--- src/rtl/servo_ramp_multi.sv ---
// servo_ramp_multi
//   Multi-channel servo PWM generator with per-frame position ramping.
//   Each channel keeps a position index. The index moves by at most one unit per PWM frame,
//   either by manual up/down control or by seeking a host-loaded target. The index is
//   converted to a pulse width, and each channel drives a registered, glitch-free PWM output.
//   A 16-bit status word for a selectable channel feeds the display/readback path.
//
// Ports
//   mclk          system clock
//   rst           synchronous reset, active high
//   tick_en       frame-time tick enable; the frame counter advances only when high
//   dir[NUM_CH]   manual mode direction (1 = up, 0 = down)
//   freeze[NUM_CH] hold position; overrides both modes
//   mode[NUM_CH]  0 = manual ramp, 1 = seek target
//   tgt_valid / tgt_ready / tgt_ch / tgt_pos   target load handshake
//   sel           status channel select
//   pwm_out       servo pulse outputs
//   pos_flat      current positions, ch0 in the LSBs
//   at_limit      position is 0 or POS_MAX
//   frame_strobe  one-cycle pulse after each frame wrap
//   status_out    {01,00,p[7:4],00,p[3:0],d,f} for channel sel, updated at frame wrap
module servo_ramp_multi #(
  parameter int NUM_CH    = 4,
  parameter int FRAME     = 20000,
  parameter int CNT_W     = 15,
  parameter int POS_W     = 8,
  parameter int POS_MAX   = 250,
  parameter int PULSE_MIN = 1000,
  parameter int STEP      = 4,
  localparam int SEL_W    = (NUM_CH > 1) ? $clog2(NUM_CH) : 1
) (
  input  logic                    mclk,
  input  logic                    rst,
  input  logic                    tick_en,
  input  logic [NUM_CH-1:0]       dir,
  input  logic [NUM_CH-1:0]       freeze,
  input  logic [NUM_CH-1:0]       mode,
  input  logic                    tgt_valid,
  output logic                    tgt_ready,
  input  logic [SEL_W-1:0]        tgt_ch,
  input  logic [POS_W-1:0]        tgt_pos,
  input  logic [SEL_W-1:0]        sel,
  output logic [NUM_CH-1:0]       pwm_out,
  output logic [NUM_CH*POS_W-1:0] pos_flat,
  output logic [NUM_CH-1:0]       at_limit,
  output logic                    frame_strobe,
  output logic [15:0]             status_out
);

  localparam int WID_W = $clog2(PULSE_MIN + POS_MAX * STEP + 1);
  localparam int CMP_W = (WID_W > CNT_W) ? WID_W : CNT_W;
  localparam logic [POS_W-1:0] POS_MAX_V = POS_W'(POS_MAX);
  localparam logic [POS_W-1:0] POS_ONE   = POS_W'(1);

  logic [CNT_W-1:0] cnt_q, cnt_d;
  logic             strobe_q;
  logic [15:0]      status_q;
  logic             wrap;
  logic             load;
  logic [POS_W-1:0] tgt_clamped;

  // Next-cycle position and current target of every channel, used by the status mux.
  logic [NUM_CH-1:0][POS_W-1:0] pos_nxt_all;
  logic [NUM_CH-1:0][POS_W-1:0] tgt_all;

  assign wrap        = tick_en && (cnt_q == CNT_W'(FRAME - 1));
  assign tgt_ready   = !rst;
  assign load        = tgt_valid && tgt_ready;
  assign tgt_clamped = (tgt_pos > POS_MAX_V) ? POS_MAX_V : tgt_pos;

  always_comb begin
    cnt_d = cnt_q;
    if (tick_en) begin
      cnt_d = wrap ? '0 : cnt_q + CNT_W'(1);
    end
  end

  for (genvar gi = 0; gi < NUM_CH; gi++) begin : g_ch
    logic [POS_W-1:0] pos_q, pos_d;
    logic [POS_W-1:0] tgt_q, tgt_d;
    logic [WID_W-1:0] width_q, width_d;
    logic             pwm_q;

    // Saturating one-unit step per frame; freeze wins over either mode.
    always_comb begin
      pos_d = pos_q;
      if (wrap && !freeze[gi]) begin
        if (!mode[gi]) begin
          if (dir[gi] && (pos_q < POS_MAX_V)) begin
            pos_d = pos_q + POS_ONE;
          end else if (!dir[gi] && (pos_q != '0)) begin
            pos_d = pos_q - POS_ONE;
          end
        end else begin
          if (tgt_q > pos_q) begin
            pos_d = pos_q + POS_ONE;
          end else if (tgt_q < pos_q) begin
            pos_d = pos_q - POS_ONE;
          end
        end
      end
    end

    // A load on the wrap cycle lands after the step, so that frame still seeks the old target.
    always_comb begin
      tgt_d = tgt_q;
      if (load && (int'(tgt_ch) == gi)) begin
        tgt_d = tgt_clamped;
      end
    end

    // Width only changes at the frame boundary, so a pulse is never cut or stretched mid-frame.
    always_comb begin
      width_d = width_q;
      if (wrap) begin
        width_d = WID_W'(PULSE_MIN) + WID_W'(pos_d) * WID_W'(STEP);
      end
    end

    always_ff @(posedge mclk) begin
      if (rst) begin
        pos_q   <= '0;
        tgt_q   <= '0;
        width_q <= WID_W'(PULSE_MIN);
        pwm_q   <= 1'b0;
      end else begin
        pos_q   <= pos_d;
        tgt_q   <= tgt_d;
        width_q <= width_d;
        // Compare against next-state values so the pulse starts on the cycle after the wrap.
        if (tick_en) begin
          pwm_q <= (CMP_W'(cnt_d) < CMP_W'(width_d));
        end
      end
    end

    assign pos_nxt_all[gi]              = pos_d;
    assign tgt_all[gi]                  = tgt_q;
    assign pos_flat[gi*POS_W +: POS_W]  = pos_q;
    assign at_limit[gi]                 = (pos_q == '0) || (pos_q == POS_MAX_V);
    assign pwm_out[gi]                  = pwm_q;
  end

  // Status fields for the selected channel. In target mode, d reports whether the channel
  // still has to climb after this frame's step.
  logic [7:0] st_p;
  logic       st_d;
  logic       st_f;

  always_comb begin
    st_p = '0;
    st_d = 1'b0;
    st_f = 1'b0;
    if (int'(sel) < NUM_CH) begin
      st_p = 8'(pos_nxt_all[sel]);
      st_d = mode[sel] ? (tgt_all[sel] > pos_nxt_all[sel]) : dir[sel];
      st_f = freeze[sel];
    end
  end

  always_ff @(posedge mclk) begin
    if (rst) begin
      cnt_q    <= '0;
      strobe_q <= 1'b0;
      status_q <= 16'h4000;
    end else begin
      cnt_q    <= cnt_d;
      strobe_q <= wrap;
      if (wrap) begin
        status_q <= {2'b01, 2'b00, st_p[7:4], 2'b00, st_p[3:0], st_d, st_f};
      end
    end
  end

  assign frame_strobe = strobe_q;
  assign status_out   = status_q;

endmodule
--- config.mk ---
export PLATFORM = asap7
export DESIGN_NAME = servo_ramp_multi
export DESIGN_NICKNAME = d
export VERILOG_FILES = /design/src/rtl/servo_ramp_multi.sv
export SDC_FILE = /design/constraint.sdc
export NUM_CORES = 1
export LEC_CHECK = 0
export BUFFER_PORTS_ARGS = -buffer_cell BUFx4_ASAP7_75t_R
export CORE_UTILIZATION = 68
export CORNER = BC
export CTS_BUF_LIST = BUFx4_ASAP7_75t_R BUFx8_ASAP7_75t_R
export DETAILED_ROUTE_END_ITERATION = 10
export PLACE_DENSITY = 0.9
export SLEW_MARGIN = 0
export SYNTH_ARGS = -nofsm -noshare
export SYNTH_HDL_FRONTEND = slang
export SYNTH_SLANG_ARGS = --single-unit
--- constraint.sdc ---
# times in ps, capacitances in fF
create_clock -name mclk -period 680 [get_ports mclk]
set_input_delay 34 -clock mclk [delete_from_list [all_inputs] [get_ports mclk]]
set_output_delay 34 -clock mclk [all_outputs]
set_load 5 [all_outputs]
==> results of run 1 <==
==> power groups by stage <==
stage	Sequential [mW]	Combinational, mW	Clock, mW
global placement	0.325	0.119	0
global route	0.315	0.126	0.275
floorplan	0.324	0.108	0
finish	0.315	0.122	0.267
CTS	0.315	0.120	0.266
detailed placement	0.325	0.120	0
==> tightest hold or removal path, delay by kind of cell <==
family / cells / cell delay, ps
AND/OR/NAND/NOR: 1 / 14
buffers and inverters: 1 / 21
AO/OA/AOI/OAI: 1 / 5
==> cell families after synthesis <==
| group | synth area share |
|---|---|
| AOI/OAI and AO/OA | 0.288 |
| xor gates and xnor gates | 0.103 |
| adders and majority gates | 0.0201 |
| buffers and inverters | 0.0785 |
| DFF | 0.237 |
| other | 0.000514 |
| and+or+nand+nor | 0.273 |
==> layer usage <==
metal	vias up	routed length, um	global-route usage
M4	103	495	0.0321
M1	4983	-	-
M3	1007	1950	0.299
M5	0	97	0.0303
M7	-	0	0
M6	0	0	0
M2	7142	1300	0.335
==> cells in the mapped netlist (all sizes together), types with 13 or more instances <==
library cell,count,area [um^2]
AO221,13,1.90
OR3,39,3.44
XOR2,25,4.01
NOR2,84,7.35
MAJ,26,3.41
DFFHQN,138,40.2
AND2,95,8.37
AND3,53,4.65
OR2,39,3.41
AO22,16,2.11
OR4,15,1.53
BUF,112,8.27
OAI21,39,4.55
XNOR2,84,13.5
NAND2,130,11.4
OR5,13,1.52
AO32,13,1.52
OA21,47,4.80
INV,116,5.09
AOI21,25,2.92
AO21,106,9.27
AND4,20,2.04
OA211,102,11.9
==> cells in the final DEF, fill, tap and decap left out, types with 5 or more instances in the layout <==
cell | Yosys | final
OA211x2 | 102 | 102
AO32x1 | 13 | 13
AOI21x1 | 25 | 25
NOR2x1 | 84 | 84
AOI221x1 | 7 | 7
OA22x2 | 7 | 7
OAI21x1 | 39 | 39
OR2x2 | 39 | 39
AND3x1 | 52 | 52
OA222x2 | 6 | 6
OA21x2 | 47 | 47
BUFx2 | 109 | 5
BUFx8 | 0 | 16
AND4x1 | 20 | 20
OR4x1 | 15 | 15
AO211x2 | 6 | 6
XNOR2x2 | 83 | 83
AO22x1 | 15 | 15
OAI22x1 | 6 | 6
MAJx2 | 26 | 26
BUFx4 | 0 | 80
AND2x2 | 94 | 94
AND5x1 | 5 | 5
AOI211x1 | 5 | 5
DFFHQNx1 | 138 | 138
OR5x1 | 13 | 13
AOI22x1 | 10 | 10
NAND2x1 | 130 | 130
AO221x1 | 13 | 13
XOR2x2 | 25 | 25
TIELOx1 | 1 | 5
INVx1 | 115 | 114
OR3x1 | 37 | 37
OA31x2 | 5 | 5
AO21x1 | 106 | 106
NAND3x1 | 8 | 8
NOR3x1 | 6 | 6
==> cell type report <==
| class | instances | area [um^2] |
|---|---|---|
| clock buffer | 17 | 2.90 |
| multi-input combinational | 1060 | 116 |
| timing repair buffer | 88 | 8.78 |
| tap | 116 | 3.38 |
| inverter | 116 | 5.10 |
| tie | 6 | 0.262 |
| fill | 1211 | 67.8 |
| sequential | 138 | 40.2 |
| clock inverter | 15 | 2.04 |
==> how the worst max path moves through the flow <==
stage	start	to	slack (ps)	cells after the start
floorplan	cnt_q[9]	g_ch[1].pwm_q	275	15
detailed placement	cnt_q[1]	g_ch[1].pwm_q	215	15
finish	cnt_q[1]	g_ch[0].pwm_q	206	15
CTS	cnt_q[1]	g_ch[0].pwm_q	213	15
global placement	cnt_q[1]	g_ch[1].pwm_q	219	15
global route	cnt_q[1]	g_ch[0].pwm_q	197	15
==> sequential cells by signal, indices dropped and copies added, names as in the netlist <==
name / cells
g_ch.width_q: 44
g_ch.pos_q: 32
status_out: 10
g_ch.tgt_q: 32
g_ch.pwm_q: 4
frame_strobe: 1
cnt_q: 15
==> impl_metrics.yaml, run 1 <==
sta:
  fmax_mhz: 2110
  slew_headroom: 0.459
  final-hold-violation-count: 0
  worstMarginPinSlew_ps: 173
  finalMaxSlewViolations: 0
  fin_crit_sh: 0.698
  rsz0062_at_grt: "no"
  setup-tns-final_ps: 0
  finalWorstSetupSlack_ps: 206
  finalSetupViolations: 0
  whs_ps: 4.07
  finClkSkew_ps: 8.72
  period_minus_slack_ps: 474
global_route:
  grt_max_degree: 65
  grt_pass1_vias: 11830
  grt_pass1_wl_um: 6000
  grt_overflow: 0
  grt_usage: 0.144
power_and_ir_drop:
  power_frac_comb: 0.174
  p_leak_nw: 127
  switching_share: 0.305
  ir_drop_mv: 2.32
  p_sw_mw: 0.214
  p_int_mw: 0.489
  powerDensity_nw_per_um2: 3930
  power.total_mw: 0.704
  p_clk_frac: 0.379
  power.share.sequential: 0.447
placement:
  hpwl_um: 2890
  port_buffers: 79
  pre_cts_ws_ps: 215
  place.gp.congestion: 0.612
  dpl_cell_area_um2: 174
  dp.cells: 1519
synth:
  ys_types: 46
  syn_area_um2: 170
  ys_warn_count: 1
  synth_ff_type: "DFFHQNx1"
  yosysSeqAreaShare: 0.237
  syn_inst: 1428
  synthArstFlopShare: 0
  ys_seq_elements: 138
  avgSynthCellArea_um2: 0.119
clocking:
  cts_buffers: 17
  htree_levels: 4
  cts_sinks: 138
  cts_tree: "done"
  ctsHoldBuffers: 0
  cts_setup_buffers: 0
  clk_pin_slew_worst_paths_ps: 15
  cts_resized: 0
  worstSkewPairLatency_ps: 64
  clock_path_buffers: 2
  root_buffer: "BUFx4"
finish:
  final_util: 0.725
  final_area_um2: 179
  fin_nets: 1455
  antennaDiodeCount: 0
  finalNonFillerCells: 1556
  area_growth_pct: 5.31
  drive_gt1_frac: 0.397
routing:
  wl_per_cell_um: 2.47
  vias: 13235
  drc: 0
  routed_wirelength_um: 3850
  vias_per_cell: 8.51
  firstDrtPassIters: 4
  ant_nets: 0
  drt_first_iter_violations: 390
setup_path:
  crit_chain: "OR2x2, OR3x2, NOR3x1, BUFx3, AND2x2, OA222x2, AND3x1, NAND2x1, AND3x1, AND3x1, XOR2x2, AO21x1, OA211x2, AO221x1, OAI22x1"
  reg2regPathDepth: 15
  crit_buf_inv: 1
  r2r_slack_ps: 206
  worst_ep_required_time_ps: 726
  critical_path_arrival_ps: 521
  cp_slowest_cell: "DFFHQNx1"
  cp_top_family: "simple AND/OR/NAND/NOR gates"
  critPathKind: "flip-flop to flip-flop"
  max_stage_delay_ps: 62
  cp_max_fo: 22
  end_kind: "flip-flop"
  crit_top_cell: "AND3x1"
  worst_setup_path_start_kind: "flip-flop"
  rr_endpoint: "g_ch[0].pwm_q"
  rr_startpoint: "cnt_q[1]"
floorplanning:
  fp.dieH_um: 17.8
  coreArea_um2: 247
  fp.dieW_um: 17.8
  initial_core_util: 0.689
  boundaryPins: 86
  dieArea_um2: 317
  rows: 58
hold_path:
  hp-class: "input port to flip-flop"
  hold_path_depth: 3
  hold_path_end: "g_ch[2].pwm_q"
  worstHoldStart: "tick_en"
flow_run:
  drv_cap: 0
run_status:
  status: "finished, final reports clean"
No activity file was read; power rests on OpenSTA's default activity.
==> inputs of run 2 (changes only) <==
--- a/config.mk
+++ b/config.mk
@@ -6,11 +6,11 @@
 export NUM_CORES = 1
 export LEC_CHECK = 0
 export BUFFER_PORTS_ARGS = -buffer_cell BUFx4_ASAP7_75t_R
-export CORE_UTILIZATION = 68
+export CORE_UTILIZATION = 57
 export CORNER = BC
 export CTS_BUF_LIST = BUFx4_ASAP7_75t_R BUFx8_ASAP7_75t_R
 export DETAILED_ROUTE_END_ITERATION = 10
-export PLACE_DENSITY = 0.9
+export PLACE_DENSITY = 0.81
 export SLEW_MARGIN = 0
 export SYNTH_ARGS = -nofsm -noshare
 export SYNTH_HDL_FRONTEND = slang
==> constraint.sdc (replaced) <==
# times in ps, capacitances in fF
create_clock -name mclk -period 420 [get_ports mclk]
set_input_delay 21 -clock mclk [delete_from_list [all_inputs] [get_ports mclk]]
set_output_delay 21 -clock mclk [all_outputs]
set_load 5 [all_outputs]
==> run 2 against run 1 <==
Register-to-register slack worse by 190 ps. Via count up 3.0%. Worst hold slack worse by 0.98 ps. Sequential power up 61%. Clock power grew 59%. Critical path type unchanged. Final area rose by 3.9%.
==> impl_metrics.yaml, run 2 (synthesis results as in run 1) <==
setup_path:
  cp_slowest_cell: "DFFHQNx1"
  critPathKind: "flip-flop to flip-flop"
  crit_chain: "XNOR2x2, AND4x1, NAND3x1, AND2x2, AO221x1, AND3x1, NAND2x1, AND3x1, AND3x1, XOR2x2, AO21x1, OA211x2, AO221x1, OAI22x1"
  rr_endpoint: "g_ch[0].pwm_q"
  critical_path_arrival_ps: 454
  r2r_slack_ps: 11
  max_stage_delay_ps: 63
  rr_startpoint: "g_ch[0].pos_q[7]"
  reg2regPathDepth: 14
  end_kind: "flip-flop"
  worst_setup_path_start_kind: "flip-flop"
  crit_top_cell: "AND3x1"
  worst_ep_required_time_ps: 465
  cp_max_fo: 8
power_and_ir_drop:
  ir_drop_mv: 2.65
  power.total_mw: 1.14
  power_frac_comb: 0.183
  p_clk_frac: 0.372
  p_sw_mw: 0.338
  power.share.sequential: 0.445
  p_leak_nw: 138
  switching_share: 0.296
  powerDensity_nw_per_um2: 6140
  p_int_mw: 0.804
clocking:
  clk_pin_slew_worst_paths_ps: 14
  cts_buffers: 17
  cts_sinks: 138
  htree_levels: 4
  root_buffer: "BUFx4"
  worstSkewPairLatency_ps: 60
  clock_path_buffers: 2
  cts_tree: "done"
  cts_setup_buffers: 0
sta:
  slew_headroom: 0.573
  setup-tns-final_ps: 0
  finalSetupViolations: 0
  finalMaxSlewViolations: 0
  rsz0062_at_grt: "no"
  fin_crit_sh: 0.974
  final-hold-violation-count: 0
  period_minus_slack_ps: 409
  whs_ps: 3.10
  finClkSkew_ps: 4.61
  finalWorstSetupSlack_ps: 10.8
  worstMarginPinSlew_ps: 137
  fmax_mhz: 2440
global_route:
  m2_usage: 0.303
  grt_pass1_vias: 11940
  grt.m4_usage: 0.0336
  grt_overflow: 0
  m3_usage: 0.271
  grt_pass1_wl_um: 6180
  grt-busiest-layer: "M2"
  grt_max_degree: 49
  grt_usage: 0.130
hold_path:
  worstHoldStart: "tgt_pos[7]"
  hp-class: "input port to flip-flop"
  hold_path_depth: 3
  hold_path_end: "g_ch[3].tgt_q[7]"
finish:
  fillers: 1544
  finalNonFillerCells: 1650
  fin_nets: 1539
  drive_gt1_frac: 0.431
  final_area_um2: 186
  antennaDiodeCount: 0
  ff_latch_area_um2: 40.2
  largest_register: "g_ch.width_q"
  layout_common_cells: "DFFHQNx1 (138), NAND2x1 (130), INVx1 (114), AO21x1 (106), OA211x2 (102)"
  final_util: 0.635
  area_growth_pct: 9.40
  largest_register_ffs: 44
  top_regs: "g_ch.width_q: 44 flops, g_ch.pos_q: 32 flops, g_ch.tgt_q: 32 flops"
  final_common_cell: "DFFHQNx1"
  multiInputGateArea_um2: 116
routing:
  vias: 13631
  ant_nets: 0
  firstDrtPassIters: 5
  vias_per_cell: 8.26
  drc: 0
  routed_wirelength_um: 4020
  drt_first_iter_violations: 407
  wl_per_cell_um: 2.44
floorplanning:
  initial_core_util: 0.580
  rows: 63
  fp.dieW_um: 19.3
  dieArea_um2: 371
  fp.dieH_um: 19.3
  boundaryPins: 86
  coreArea_um2: 293
run_status:
  status: "finished, final reports clean"
placement:
  hpwl_um: 3100
  port_buffers: 79
  dpl_cell_area_um2: 181
  place.gp.congestion: 0.597
  dp.cells: 1604
  pre_cts_ws_ps: 15.1
flow_run:
  drv_cap: 0
[run 2: cell count changes in the layout (fill, tap and decap cells not counted)]
cell          delta
INVx3            +1
INVx4            +1
BUFx3           +74
CKINVDCx5p33     -3
NOR2x2           +1
INVx5            -1
BUFx8            +1
BUFx2            +9
NOR2x1           -1
BUFx6f           +1
INVx2            +1
[run 2: how the worst max path moves through the flow]
stage                           from             to  cells past startpoint
global placement           cnt_q[10]  g_ch[1].pwm_q                     15
CTS                        cnt_q[10]  status_out[1]                     16
floorplan                   cnt_q[9]  g_ch[1].pwm_q                     15
finish              g_ch[0].pos_q[7]  g_ch[0].pwm_q                     14
detailed placement         cnt_q[10]  g_ch[1].pwm_q                     15
global route               cnt_q[10]  status_out[1]                     17
[run 2: critical path, delay by kind of cell, from the launching register on]
kind                      cells  cell delay, ps
xor gates and xnor gates      2              53
AOI/OAI and AO/OA             5             100
and+or+nand+nor               7             175
DFF                           1              63
[run 2: layout make-up]
class | instances | area share
Tap cell | 126 | 0.0197
Multi-Input combinational cell | 1060 | 0.626
Timing Repair Buffer | 172 | 0.0863
Sequential cell | 138 | 0.216
Tie cell | 6 | 0.00141
Clock buffer | 18 | 0.0165
Inverter | 116 | 0.0274
Clock inverter | 14 | 0.00643
[run 2: metal layers]
metal	up-vias	wire length [um]
M1	5152	-
M2	7377	1420
M3	1009	2020
M4	93	499
M5	0	84
M6	0	0
M7	-	0
[run 2: timing repair]
item                                    in CTS  in global routing
endpoints found under the setup margin       0                  1
hold endpoints to repair                    20                  8
resized for setup                            0                  1
hold buffers                                 9                  5
[run 2: power groups by stage]
stage               clock [mW]  sequential (mW)  combinational, mW
floorplan                    0            0.524              0.175
CTS                      0.425            0.508              0.206
detailed placement           0            0.525              0.204
finish                   0.424            0.508              0.209
global route             0.442            0.508              0.216
global placement             0            0.525              0.202
